File: config.mk
export PLATFORM = asap7
export DESIGN_NAME = gpio_apb_sequencer
export DESIGN_NICKNAME = d
export VERILOG_FILES = /design/src/rtl/gpio_apb_sequencer.sv
export SDC_FILE = /design/constraint.sdc
export NUM_CORES = 1
export LEC_CHECK = 0
export CAP_MARGIN = 10
export CORE_MARGIN = 2.5
export CORE_UTILIZATION = 40
export CORNER = BC
export CTS_CLUSTER_DIAMETER = 20
export CTS_CLUSTER_SIZE = 25
export DETAILED_ROUTE_END_ITERATION = 6
export DONT_BUFFER_PORTS = 1
export PLACE_DENSITY = 0.67
export SLEW_MARGIN = 20
export SYNTH_ARGS = -nofsm -noshare
export SYNTH_HDL_FRONTEND = slang
export SYNTH_SLANG_ARGS = --single-unit
export TNS_END_PERCENT = 10
File: constraint.sdc
# times in ps, capacitances in fF
create_clock -name PCLK -period 520 [get_ports PCLK]
set_clock_uncertainty 15 [all_clocks]
set_input_delay 26 -clock PCLK [delete_from_list [all_inputs] [get_ports PCLK]]
set_output_delay 26 -clock PCLK [all_outputs]
set_load 0.5 [all_outputs]
File: src/rtl/gpio_apb_sequencer.sv
// APB master that configures a CoreGPIO instance, then services its interrupts and output-word updates.
// Latency: each transfer takes 3 cycles with no wait states; bring-up completes 3*(IO_NUM+1) cycles after reset.
// Backpressure: PREADY low holds ACCESS with address/data stable; IDLE requests wait until the current transfer completes.
module gpio_apb_sequencer #(
    parameter int               IO_NUM    = 8,
    parameter int               APB_WIDTH = 32,
    parameter logic [7:0]       CFG_WORD  = 8'h0F,
    parameter logic [IO_NUM-1:0] OUT_INIT = '0
) (
    input  logic                 PCLK,
    input  logic                 PRESETN,
    output logic [7:0]           PADDR,
    output logic                 PSEL,
    output logic                 PENABLE,
    output logic                 PWRITE,
    output logic [APB_WIDTH-1:0] PWDATA,
    input  logic [APB_WIDTH-1:0] PRDATA,
    input  logic                 PREADY,
    input  logic                 PSLVERR,
    input  logic                 INT_OR,
    input  logic                 out_req,
    input  logic [IO_NUM-1:0]    out_data,
    output logic                 out_ack,
    output logic                 irq_valid,
    output logic [IO_NUM-1:0]    irq_vec,
    output logic                 init_done,
    output logic                 err
);

    localparam logic [2:0] ST_CFG     = 3'd0;
    localparam logic [2:0] ST_OUTI    = 3'd1;
    localparam logic [2:0] ST_IDLE    = 3'd2;
    localparam logic [2:0] ST_IRQ_RD  = 3'd3;
    localparam logic [2:0] ST_IRQ_CLR = 3'd4;
    localparam logic [2:0] ST_OUT_WR  = 3'd5;

    localparam logic [7:0] ADDR_INT = 8'h80;
    localparam logic [7:0] ADDR_OUT = 8'hA0;
    localparam logic [4:0] LAST_IDX = 5'(IO_NUM - 1);

    logic [2:0]        state;
    logic [4:0]        idx;
    logic [IO_NUM-1:0] out_lat;

    logic [7:0]  setup_addr;
    logic        setup_write;
    logic [31:0] setup_wdata;
    logic [31:0] prdata_ext;
    logic        unused_bits;

    // Zero-extend read data so IO_NUM may exceed the bus width without out-of-range slices
    always_comb begin
        prdata_ext = '0;
        prdata_ext[APB_WIDTH-1:0] = PRDATA;
    end

    assign unused_bits = ^{prdata_ext, setup_wdata};

    // Address, direction and data the current state presents in its SETUP cycle
    always_comb begin
        setup_addr  = '0;
        setup_write = 1'b0;
        setup_wdata = '0;
        case (state)
            ST_CFG: begin
                setup_addr       = {1'b0, idx, 2'b00};
                setup_write      = 1'b1;
                setup_wdata[7:0] = CFG_WORD;
            end
            ST_OUTI: begin
                setup_addr                = ADDR_OUT;
                setup_write               = 1'b1;
                setup_wdata[IO_NUM-1:0]   = OUT_INIT;
            end
            ST_IRQ_RD: begin
                setup_addr  = ADDR_INT;
                setup_write = 1'b0;
            end
            ST_IRQ_CLR: begin
                setup_addr              = ADDR_INT;
                setup_write             = 1'b1;
                setup_wdata[IO_NUM-1:0] = irq_vec;
            end
            ST_OUT_WR: begin
                setup_addr              = ADDR_OUT;
                setup_write             = 1'b1;
                setup_wdata[IO_NUM-1:0] = out_lat;
            end
            default: begin
                setup_addr  = '0;
                setup_write = 1'b0;
            end
        endcase
    end

    // Sequencer plus APB phase tracking: SETUP, ACCESS until PREADY, then one idle gap
    always_ff @(posedge PCLK or negedge PRESETN) begin
        if (!PRESETN) begin
            state     <= ST_CFG;
            idx       <= '0;
            out_lat   <= '0;
            PADDR     <= '0;
            PSEL      <= 1'b0;
            PENABLE   <= 1'b0;
            PWRITE    <= 1'b0;
            PWDATA    <= '0;
            out_ack   <= 1'b0;
            irq_valid <= 1'b0;
            irq_vec   <= '0;
            init_done <= 1'b0;
            err       <= 1'b0;
        end else begin
            out_ack   <= 1'b0;
            irq_valid <= 1'b0;
            if (state == ST_IDLE) begin
                // Interrupts win over output updates
                if (INT_OR) begin
                    state <= ST_IRQ_RD;
                end else if (out_req) begin
                    state   <= ST_OUT_WR;
                    out_lat <= out_data;
                end
            end else if (!PSEL) begin
                PSEL   <= 1'b1;
                PADDR  <= setup_addr;
                PWRITE <= setup_write;
                PWDATA <= setup_wdata[APB_WIDTH-1:0];
            end else if (!PENABLE) begin
                PENABLE <= 1'b1;
            end else if (PREADY) begin
                PSEL    <= 1'b0;
                PENABLE <= 1'b0;
                if (PSLVERR) begin
                    err <= 1'b1;
                end
                case (state)
                    ST_CFG: begin
                        if (idx == LAST_IDX) begin
                            state <= ST_OUTI;
                        end else begin
                            idx <= idx + 5'd1;
                        end
                    end
                    ST_OUTI: begin
                        state     <= ST_IDLE;
                        init_done <= 1'b1;
                    end
                    ST_IRQ_RD: begin
                        irq_vec <= prdata_ext[IO_NUM-1:0];
                        state   <= ST_IRQ_CLR;
                    end
                    ST_IRQ_CLR: begin
                        irq_valid <= 1'b1;
                        state     <= ST_IDLE;
                    end
                    ST_OUT_WR: begin
                        out_ack <= 1'b1;
                        state   <= ST_IDLE;
                    end
                    default: begin
                        state <= ST_IDLE;
                    end
                endcase
            end
        end
    end

endmodule

* Yosys cells after proc, flatten, opt, wreduce, memory -nomap -nowiden
Cells that the tools add are included.
Word-level totals: flip-flop bits (word level) 47, bits in latches 0, memory bits (writable) 0, memory bits (read-only) 0, logic and storage cells 65, memories 0
Cells by class: add/subtract/negate cells 1, $mul 0, div/mod/pow operators 0, magnitude comparators 0, equality and inequality tests 8, shifts and indexed selects 0, multiplexer cells 24, bitwise operators 4, reduce and logical (&&, ||, !) cells 15
Operators with widths (count):
- $pmux W8 S3 | 2
- $mux W3 | 7
- $reduce_and A5 Y1 | 4
- $mux W1 | 14
- $eq A3 B2 Y1 const B | 2
- $eq A3 B3 Y1 const B | 2
- $ne A3 B3 Y1 const B | 2
- $pmux W3 S2 | 1
- $reduce_and A6 Y1 | 1
- $reduce_bool A2 Y1 | 3
- $add A5 B1 Y5 const B | 1
- $eq A5 B3 Y1 const B | 1
- $not A1 Y1 | 4
- $reduce_and A2 Y1 | 2
- $reduce_or A2 Y1 | 2
- $reduce_or A4 Y1 | 1
- $eq A3 B1 Y1 const B | 1
- $logic_not A3 Y1 | 1
- $reduce_and A3 Y1 | 1

* Logic depth before layout (Yosys ltp)
Gate-level depths: netlist (run 1).
word-level depth 7, gate-level depth with buffers 7

* Least setup slack after synthesis (run 1)
Ideal clock, no wire load.
kind register -> register, start register PSEL, end register idx[1], arrival 165.2 ps, required time 490.3 ps, slack 325.1 ps, stages on the path, launching flop included 5, cell sequence DFFASRHQNx1 > BUFx2 > OR3x1 > OR5x1 > XOR2x2
Between the ends: word-level cells in the longest chain between the ends 1
Ends and longest elaborated chain:
- start: declaration | line 13 | output logic PSEL,
- start signal: assignment | line 103 | PSEL <= 1'b0;
- start signal: assignment | line 124 | PSEL <= 1'b1;
- start signal: assignment | line 131 | PSEL <= 1'b0;
- $reduce_and A6 Y1 (no source line)
- end signal: assignment | line 141 | idx <= idx + 5'd1;
- end: declaration | line 42 | logic [4:0] idx;
No other way between the ends. A chain may end at the register's enable or synchronous reset.

* Final worst setup path (run 1)
start register state[2], end register irq_vec[7]
Between the ends: word-level cells in the longest chain between the ends 3, elaborated cells between the ends (all ways) 4, classes of those cells eq/ne (2); bitwise (1); reduce/logical (1)
Ends and longest elaborated chain:
- start: declaration | line 41 | logic [2:0] state;
- start signal: assignment | line 99 | state <= ST_CFG;
- start signal: assignment | line 118 | state <= ST_IRQ_RD;
- start signal: assignment | line 120 | state <= ST_OUT_WR;
- $eq A3 B2 Y1 | line 115 | if (state == ST_IDLE) begin
- $not A1 Y1 (no source line)
- $reduce_and A5 Y1 (no source line) (*)
- end signal: assignment | line 149 | irq_vec <= prdata_ext[IO_NUM-1:0];
- end: declaration | line 25 | output logic [IO_NUM-1:0] irq_vec,
Every way passes the cells marked *; elsewhere a longest branch is shown, timed or not.

==> results of run 1 <==
-- registers in the layout, summed over array words and instances (netlist names), 3 cells and up --
register / count
PADDR: 6
idx: 5
PWDATA: 8
irq_vec: 8
out_lat: 8
state: 3
-- stage by stage --
stage          setup slack [ps]  util [%]  hold slack [ps]
6_report                    245      50.1             3.28
5_1_grt                     238      50.1             1.89
4_1_cts                     246      50.1             2.56
3_5_place_dp                264      44.0            -3.53
3_3_place_gp                263      44.0            -4.34
2_1_floorplan               325         -            -5.90
-- layout make-up --
| type | instances | area [sq um] |
|---|---|---|
| tie | 71 | 3.11 |
| tap | 66 | 1.92 |
| multi-input combinational | 114 | 12.3 |
| timing repair buffer | 60 | 4.37 |
| clock inverter | 1 | 0.0875 |
| sequential | 45 | 17.1 |
| clock buffer | 7 | 0.510 |
| inverter | 37 | 1.62 |
| fill | 452 | 40.8 |
-- synth_stat cells --
master and number:
DFFASRHQNx1 45, INVx1 37, BUFx2 33, OA21x2 26
NAND2x1 20, OAI22x1 9, AND3x1 6, AOI21x1 6
OA22x2 6, AO21x1 5, OA211x2 5, OR4x1 5
NOR2x1 4, AND4x1 3, AO221x1 3, OR2x2 3
OR3x1 3, OR5x1 3, BUFx3 2, BUFx6f 2
AND2x2 1, AO22x1 1, AO32x1 1, BUFx12f 1
NAND2x2 1, NOR3x1 1, TIEHIx1 1, TIELOx1 1
XNOR2x2 1, XOR2x2 1
-- worst max-delay path, stage by stage (launching register included) --
cell	delay (ps)
DFFASRHQNx1	81
INVx1	37
OR5x1	74
NAND2x1	20
OA21x2	18
BUFx2	13
-- worst paths after layout --
path / to / slack (ps)
max: irq_vec[7]$_DFFE_PN0P_ / 245
min: irq_valid$_DFF_PN0_ / 3
max reg2reg: irq_vec[7]$_DFFE_PN0P_ / 245
min reg2reg: PADDR[3]$_DFFE_PN0P_ / 23
max in group asynchronous: state[1]$_DFFE_PN0P_ / 452
min in group asynchronous: PADDR[4]$_DFFE_PN0P_ / 4
-- metal layers --
metal | wire length (um) | track usage [%] | vias to the layer above
M5 | 53 | 2.14 | 0
M4 | 120 | 2.51 | 35
M1 | - | - | 881
M2 | 291 | 10.4 | 1254
M6 | 0 | 0 | 0
M7 | 0 | 0 | -
M3 | 319 | 7.90 | 183
-- power breakdown --
part,switching [W],total (W),internal (W)
combinational,0.000131,0.000281,0.000149
sequential,0.0000652,0.000283,0.000218
clock,0.0000412,0.0000605,0.0000192
total,0.000238,0.000624,0.000386
-- cells by family after synthesis --
logic type,count (synthesis)
buffers and inverters,75
XOR/XNOR,2
flip-flops,45
AO/OA/AOI/OAI,62
AND/OR/NAND/NOR,50
other,2
-- what timing repair did --
item	CTS	global route
gates resized for setup	0	0
hold endpoints to repair	69	0
hold buffers	60	0
==> results.sh, run 1 <==
export IMPL_yosys_cell_types_count=30
export IMPL_finalPower_w=0.000624
export IMPL_cts_made_buffers=5
export IMPL_stdcell_count=401
export IMPL_port_buffers=0
export IMPL_ff2ff_path_depth=5
export IMPL_startpoint="state[2]$_DFFE_PN0P_"
export IMPL_core_sq_um=81.8
export IMPL_h_tree_depth=2
export IMPL_areaGrowthSynthToFinish_pct=19.8
export IMPL_synth_simple_area_share_pct=13.8
export IMPL_whs_path_depth=3
export IMPL_mostFrequentLayoutCells="BUFx2 (67), DFFASRHQNx1 (45), TIEHIx1 (45)"
export IMPL_vias=2353
export IMPL_dieArea_sq_um=203
export IMPL_crit_fanout=16
export IMPL_final_nets=380
export IMPL_ant_nets=0
export IMPL_rsz0062_at_grt="false"
export IMPL_synth_compound_area_share_pct=21.2
export IMPL_hold_class="primary input to flop"
export IMPL_yosys_area_top_type="DFFASRHQNx1"
export IMPL_syn_area_per_cell_sq_um=0.145
export IMPL_synthCells=236
export IMPL_dp_hpwl_um=582
export IMPL_place_congestion=0.546
export IMPL_slew_headroom_pct=54.6
export IMPL_io_pin_count=101
export IMPL_die_y_um=14.2
export IMPL_synthesis_area_sq_um=34.2
export IMPL_grt_pass1_wl_um=1200
export IMPL_wire_per_inst_um=1.96
export IMPL_clk_latency_ps=41
export IMPL_rows=33
export IMPL_final_common_cell="BUFx2"
export IMPL_dp_cells=333
export IMPL_path_clk_slew_ps=30
export IMPL_synth_seq_cells=45
export IMPL_finalHoldViolCount=0
export IMPL_cts_sinks=45
export IMPL_r2r_start="state[2]$_DFFE_PN0P_"
export IMPL_synth_top_cell_area_share_pct=49.9
export IMPL_grt_max_degree=46
export IMPL_placed_area_sq_um=36.0
export IMPL_critPathLaunchType="flop"
export IMPL_synth_comb_area_leader="compound AO/OA/AOI/OAI gates"
export IMPL_period_share_pct=52.9
export IMPL_irDropWorstVdd_mv=2.44
export IMPL_start_util_pct=41.8
export IMPL_n_antenna_cell=0
export IMPL_stdcell_area_sq_um=41.0
export IMPL_cts_root_buffer="BUFx2"
export IMPL_cts_post_setup_buffers_inserted=0
export IMPL_final_min_clock_period_ps=275
export IMPL_grtUsageTotal_pct=4.64
export IMPL_finalMaxSlewViolations=0
export IMPL_drcViolationCount=0
export IMPL_fmax_mhz=3630
export IMPL_worstPathRequired_ps=533
export IMPL_path_class="flop to flop"
export IMPL_synth_area_top_cells="DFFASRHQNx1 (50%), OA21x2 (7.8%), BUFx2 (7.0%)"
export IMPL_layout_drive_gt1_share_pct=33.4
export IMPL_crit_arrival_ps=288
export IMPL_maxCapViolCount=0
export IMPL_tightest_slew_ps=145
export IMPL_routed_wl_um=784
export IMPL_setup_violations=0
export IMPL_hold_start="PREADY"
export IMPL_drt_first_pass_iters=4
export IMPL_p_per_area_mw_per_mm2=15200
export IMPL_yosysSeqAreaShare_pct=49.9
export IMPL_viasPerCell=5.87
export IMPL_cts_tree="built"
export IMPL_critPathCaptureType="flop"
export IMPL_yosysWarnings=1
export IMPL_synth_xor_area_share_pct=0.939
export IMPL_die_width_um=14.2
export IMPL_first_global_vias=2219
export IMPL_timing_setup_tns_ps=0
export IMPL_clockBufferDepth=2
export IMPL_cellLeakagePower_nw=17.8
export IMPL_status="finished clean"
export IMPL_grt_remaining_overflow=0
export IMPL_dr_first_iter_drc_count=79
export IMPL_synth_fa_ha_area_share_pct=0
(Power assumes the default switching activity.)
==> run 2, diff against run 1 <==
--- a/config.mk
+++ b/config.mk
@@ -5,6 +5,7 @@
 export SDC_FILE = /design/constraint.sdc
 export NUM_CORES = 1
 export LEC_CHECK = 0
+export ABC_AREA = 1
 export CAP_MARGIN = 10
 export CORE_MARGIN = 2.5
 export CORE_UTILIZATION = 40
==> constraint.sdc (replaced) <==
# times in ps, capacitances in fF
create_clock -name PCLK -period 270 [get_ports PCLK]
set_clock_uncertainty 15 [all_clocks]
set_input_delay 13.5 -clock PCLK [delete_from_list [all_inputs] [get_ports PCLK]]
set_output_delay 13.5 -clock PCLK [all_outputs]
set_load 0.5 [all_outputs]
==> results.sh, run 2 <==
export IMPL_status="finished clean"
export IMPL_syn_area_per_cell_sq_um=0.139
export IMPL_yosys_cell_types_count=28
export IMPL_yosysSeqAreaShare_pct=46.9
export IMPL_hold_start="PREADY"
export IMPL_start_util_pct=41.9
export IMPL_grt_remaining_overflow=0
export IMPL_synth_seq_cells=45
export IMPL_cts_post_setup_buffers_inserted=0
export IMPL_critPathCaptureType="flop"
export IMPL_finalMaxSlewViolations=0
export IMPL_ant_nets=0
export IMPL_worstPathRequired_ps=284
export IMPL_wire_per_inst_um=1.72
export IMPL_critPathLaunchType="flop"
export IMPL_path_clk_slew_ps=31
export IMPL_synthCells=261
export IMPL_path_class="flop to flop"
export IMPL_cts_hold_buf=90
export IMPL_die_y_um=14.5
export IMPL_place_congestion=0.539
export IMPL_clockBufferDepth=2
export IMPL_yosysMostFrequentCell="INVx1"
export IMPL_rsz0062_at_grt="false"
export IMPL_grtUsageTotal_pct=4.71
export IMPL_n_antenna_cell=0
export IMPL_yosys_area_top_type="DFFASRHQNx1"
export IMPL_setup_violations=0
export IMPL_yosysWarnings=1
export IMPL_layout_drive_gt1_share_pct=33.3
export IMPL_areaGrowthSynthToFinish_pct=25.5
export IMPL_cts_made_buffers=5
export IMPL_h_tree_depth=2
export IMPL_grt_pass1_wl_um=1270
export IMPL_largestRegisters="PWDATA (8), irq_vec (8), out_lat (8)"
export IMPL_fin_util_pct=52.6
export IMPL_hold_class="primary input to flop"
export IMPL_clk_latency_ps=41
export IMPL_synth_simple_area_share_pct=16.9
export IMPL_final_common_cell="BUFx2"
export IMPL_cts_tree="built"
export IMPL_critPathTopFamily="flip-flops"
export IMPL_first_global_vias=2491
export IMPL_ff2ff_path_depth=8
export IMPL_core_sq_um=86.8
export IMPL_slew_headroom_pct=53.2
export IMPL_cts_resized=0
export IMPL_cp_depth=8
export IMPL_synth_area_top_cells="DFFASRHQNx1 (47%), OAI21x1 (9.6%), NAND2x1 (6.5%)"
export IMPL_whs_path_depth=5
export IMPL_startpoint="state[0]$_DFFE_PN0P_"
export IMPL_cpMostUsedCell="BUFx2"
export IMPL_irDropWorstVdd_mv=6.80
export IMPL_synth_top_flop_cell="DFFASRHQNx1"
export IMPL_slowest_delay_ps=70
export IMPL_vias=2441
export IMPL_synth_commonest_cells="INVx1 (51), DFFASRHQNx1 (45), OAI21x1 (30)"
export IMPL_die_width_um=14.5
export IMPL_synth_xor_area_share_pct=2.20
export IMPL_dr_first_iter_drc_count=54
export IMPL_cellLeakagePower_nw=20.3
export IMPL_final_min_clock_period_ps=232
export IMPL_p_per_area_mw_per_mm2=27300
export IMPL_place_ws_ps=47.6
export IMPL_synthesis_area_sq_um=36.4
export IMPL_rows=34
export IMPL_cp_cell_sequence="NAND2x2, NOR2x1, AND3x1, BUFx3, NAND2x1, BUFx2, OAI21x1, BUFx2"
export IMPL_placed_area_sq_um=38.5
export IMPL_synth_comb_area_leader="compound AO/OA/AOI/OAI gates"
export IMPL_cp_slowest_cell="DFFASRHQNx1"
export IMPL_finalHoldViolCount=0
export IMPL_drcViolationCount=0
export IMPL_r2r_start="state[0]$_DFFE_PN0P_"
export IMPL_period_share_pct=86.0
export IMPL_dieArea_sq_um=211
export IMPL_finalWorstSetupSlack_ps=37.8
export IMPL_routed_wl_um=799
export IMPL_dp_hpwl_um=586
export IMPL_fmax_mhz=4310
export IMPL_stdcell_area_sq_um=45.7
export IMPL_synth_fa_ha_area_share_pct=0
export IMPL_synth_compound_area_share_pct=18.9
export IMPL_mostFrequentLayoutCells="BUFx2 (97), INVx1 (51), DFFASRHQNx1 (45), TIEHIx1 (45), OAI21x1 (30)"
export IMPL_maxCapViolCount=0
export IMPL_cts_root_buffer="BUFx2"
export IMPL_grt_max_degree=46
export IMPL_viasPerCell=5.26
export IMPL_path_buf_inv=3
export IMPL_cts_sinks=45
export IMPL_port_buffers=0
export IMPL_tightest_slew_ps=150
export IMPL_drt_first_pass_iters=3
export IMPL_crit_arrival_ps=247
export IMPL_final_nets=441
export IMPL_synth_top_cell_area_share_pct=46.9
export IMPL_ys_async_sr_fraction_pct=100
export IMPL_crit_fanout=16
export IMPL_io_pin_count=101
export IMPL_timing_setup_tns_ps=0
run 2: cell count changes after synthesis, sizes merged, moves of 5 or more:
| cell | before | now |
|---|---|---|
| OR4 | 5 | 0 |
| OAI22 | 9 | 1 |
| OA21 | 26 | 3 |
| AND2 | 1 | 8 |
| NAND2 | 21 | 31 |
| OA211 | 5 | 0 |
| OAI21 | 0 | 30 |
| NOR2 | 4 | 19 |
| INV | 37 | 53 |
run 2: where the power goes:
part | switching [W] | total [W] | internal, W
sequential | 0.0000966 | 0.000503 | 0.000407
combinational | 0.000345 | 0.000625 | 0.000280
clock | 0.0000817 | 0.000119 | 0.0000371
run 2: final cells by class:
type                       instances  area [sq um]
multi-input combinational        127          13.8
clock buffer                       7         0.510
clock inverter                     1        0.0875
fill                             455          41.1
tap                               68          1.98
timing repair buffer              92          6.74
inverter                          53          2.35
tie                               71          3.11
sequential                        45          17.1
run 2: layer usage:
metal | routed length, um | GRT usage [%] | part of all wire, %
M7 | 0 | 0 | 0
M2 | 274 | 8.66 | 34
M4 | 107 | 3.37 | 13
M6 | 0 | 0 | 0
M3 | 378 | 9.37 | 47
M5 | 39 | 1.65 | 4.9
run 2: cells by family after synthesis:
logic type	Yosys count
buffers and inverters	87
AND/OR/NAND/NOR	64
AO/OA/AOI/OAI	58
flip-flops	45
XOR/XNOR	5
other	2
run 2: worst reg2reg max path, stage by stage (launching register included):
cell	delay [ps]
DFFASRHQNx1	70
NAND2x2	18
NOR2x1	18
AND3x1	22
BUFx3	27
NAND2x1	16
BUFx2	16
OAI21x1	5
BUFx2	15
run 2: stage by stage:
stage                     hold WS (ps)  total power [W]  instances
final                            0.617          0.00125        464
after global routing             0.153          0.00131        464
after CTS                        0.597          0.00126        464
after detailed placement         -15.4          0.00105        366
after global placement           -14.6          0.00104        366
after floorplan                  -18.4          0.00102        330
run 2: path summary, 6_finish.rpt:
path,slack [ps],to
min in group asynchronous,4,PADDR[6]$_DFFE_PN0P_
min,0.6,idx[4]$_DFFE_PN0P_
max reg2reg,38,out_lat[6]$_DFFE_PN0P_
min reg2reg,24,PWRITE$_DFFE_PN0P_
max,38,out_lat[6]$_DFFE_PN0P_
max in group asynchronous,202,state[0]$_DFFE_PN0P_
==> run 3, diff against run 2 <==
--- a/config.mk
+++ b/config.mk
@@ -10,6 +10,7 @@
 export CORE_MARGIN = 2.5
 export CORE_UTILIZATION = 40
 export CORNER = BC
+export CTS_BUF_LIST = BUFx8_ASAP7_75t_R BUFx16f_ASAP7_75t_R
 export CTS_CLUSTER_DIAMETER = 20
 export CTS_CLUSTER_SIZE = 25
 export DETAILED_ROUTE_END_ITERATION = 6
==> results.sh, run 3 (synthesis results as in run 2) <==
export IMPL_routed_wl_um=782
export IMPL_start_util_pct=41.9
export IMPL_finalHoldViolCount=12
export IMPL_h_tree_depth=2
export IMPL_startpoint="state[0]$_DFFE_PN0P_"
export IMPL_place_congestion=0.539
export IMPL_areaGrowthSynthToFinish_pct=24.1
export IMPL_dieArea_sq_um=211
export IMPL_worstPathRequired_ps=279
export IMPL_cts_resized=0
export IMPL_cts_post_setup_buffers_inserted=0
export IMPL_largestRegisters="PWDATA (8), irq_vec (8), out_lat (8)"
export IMPL_p_per_area_mw_per_mm2=28700
export IMPL_cts_made_buffers=5
export IMPL_path_clk_slew_ps=13
export IMPL_finalMaxSlewViolations=0
export IMPL_cellLeakagePower_nw=20.2
export IMPL_grt_max_degree=46
export IMPL_viasPerCell=5.31
export IMPL_r2r_start="state[0]$_DFFE_PN0P_"
export IMPL_finalPower_w=0.00129
export IMPL_n_antenna_cell=0
export IMPL_first_global_vias=2428
export IMPL_timing_setup_tns_ps=0
export IMPL_hold_class="primary input to asynchronous set/reset pin"
export IMPL_drt_first_pass_iters=4
export IMPL_clockBufferDepth=2
export IMPL_irDropWorstVdd_mv=6.87
export IMPL_slew_headroom_pct=50.5
export IMPL_grt_pass1_wl_um=1240
export IMPL_crit_arrival_ps=239
export IMPL_layout_drive_gt1_share_pct=30.5
export IMPL_mostFrequentLayoutCells="BUFx2 (77), INVx1 (53), DFFASRHQNx1 (45), TIEHIx1 (45), OAI21x1 (30)"
export IMPL_setup_violations=0
export IMPL_failed_checks="hold timing"
export IMPL_cts_sinks=45
export IMPL_grtUsageTotal_pct=4.59
export IMPL_rsz0062_at_grt="false"
export IMPL_cts_hold_buf=77
export IMPL_final_min_clock_period_ps=231
export IMPL_critPathCaptureType="flop"
export IMPL_status="finished, violations left"
export IMPL_fmax_mhz=4340
export IMPL_io_pin_count=101
export IMPL_die_width_um=14.5
export IMPL_final_common_cell="BUFx2"
export IMPL_core_sq_um=86.8
export IMPL_clk_latency_ps=37
export IMPL_finalWorstSetupSlack_ps=39.3
export IMPL_port_buffers=0
export IMPL_whs_ps=-3.58
export IMPL_wire_per_inst_um=1.73
export IMPL_tightest_slew_ps=158
export IMPL_die_y_um=14.5
export IMPL_vias=2396
export IMPL_rows=34
export IMPL_critPathLaunchType="flop"
export IMPL_dp_hpwl_um=586
export IMPL_grt_remaining_overflow=0
export IMPL_final_nets=428
export IMPL_crit_fanout=16
export IMPL_period_share_pct=85.4
export IMPL_path_class="flop to flop"
export IMPL_maxCapViolCount=0
export IMPL_cts_tree="built"
export IMPL_place_ws_ps=47.6
export IMPL_ant_nets=0
export IMPL_dr_first_iter_drc_count=59
export IMPL_drcViolationCount=0
export IMPL_cts_root_buffer="BUFx8"
==> run 3: layout make-up <==
class / count / area, sq um
Fill cell: 452 / 41.6
Sequential cell: 45 / 17.1
Multi-Input combinational cell: 127 / 13.8
Timing Repair Buffer: 79 / 5.79
Tie cell: 71 / 3.11
Inverter: 53 / 2.35
Tap cell: 68 / 1.98
Clock buffer: 5 / 0.875
Clock inverter: 3 / 0.175
==> run 3: metal layers <==
layer | vias up | track usage, % | wire (um)
M7 | - | 0 | 0
M6 | 0 | 0 | 0
M5 | 0 | 1.82 | 42
M4 | 47 | 3.22 | 101
M3 | 127 | 8.73 | 362
M2 | 1281 | 8.79 | 275
M1 | 941 | - | -
==> run 3: path summary, 6_finish.rpt <==
check | slack [ps] | cells after the start | end
min in group PCLK | 2 | 5 | state[2]$_DFFE_PN0P_
worst max register to register | 39 | 8 | out_lat[6]$_DFFE_PN0P_
max in group asynchronous | 205 | 2 | PWDATA[0]$_DFFE_PN0P_
worst max-delay path | 39 | 8 | out_lat[6]$_DFFE_PN0P_
worst min-delay path | -4 | 2 | PADDR[7]$_DFFE_PN0P_
worst min register to register | 23 | 1 | PWRITE$_DFFE_PN0P_
==> run 3: stage by stage <==
stage	util, %	cell area (sq um)	hold WS [ps]	cells
floorplan	-	39.4	-18.4	330
global placement	44.4	38.5	-14.6	366
detailed placement	44.4	38.5	-15.4	366
CTS	52.1	45.2	1.86	451
global route	52.1	45.2	0.908	451
finish	52.1	45.2	-3.58	451
==> run 3: critical path: stages (launching register included) <==
cell and delay (ps):
DFFASRHQNx1 66, NAND2x2 17, NOR2x1 18, AND3x1 21, BUFx3 26, NAND2x1 9, BUFx2 16, OAI21x1 5
BUFx2 15
==> run 3: report_power, final <==
part | internal (W) | switching, W | leakage (nW)
Sequential | 0.000409 | 0.0000967 | 5.16
Clock | 0.0000881 | 0.0000864 | 0.859
Combinational | 0.000273 | 0.000341 | 14.2
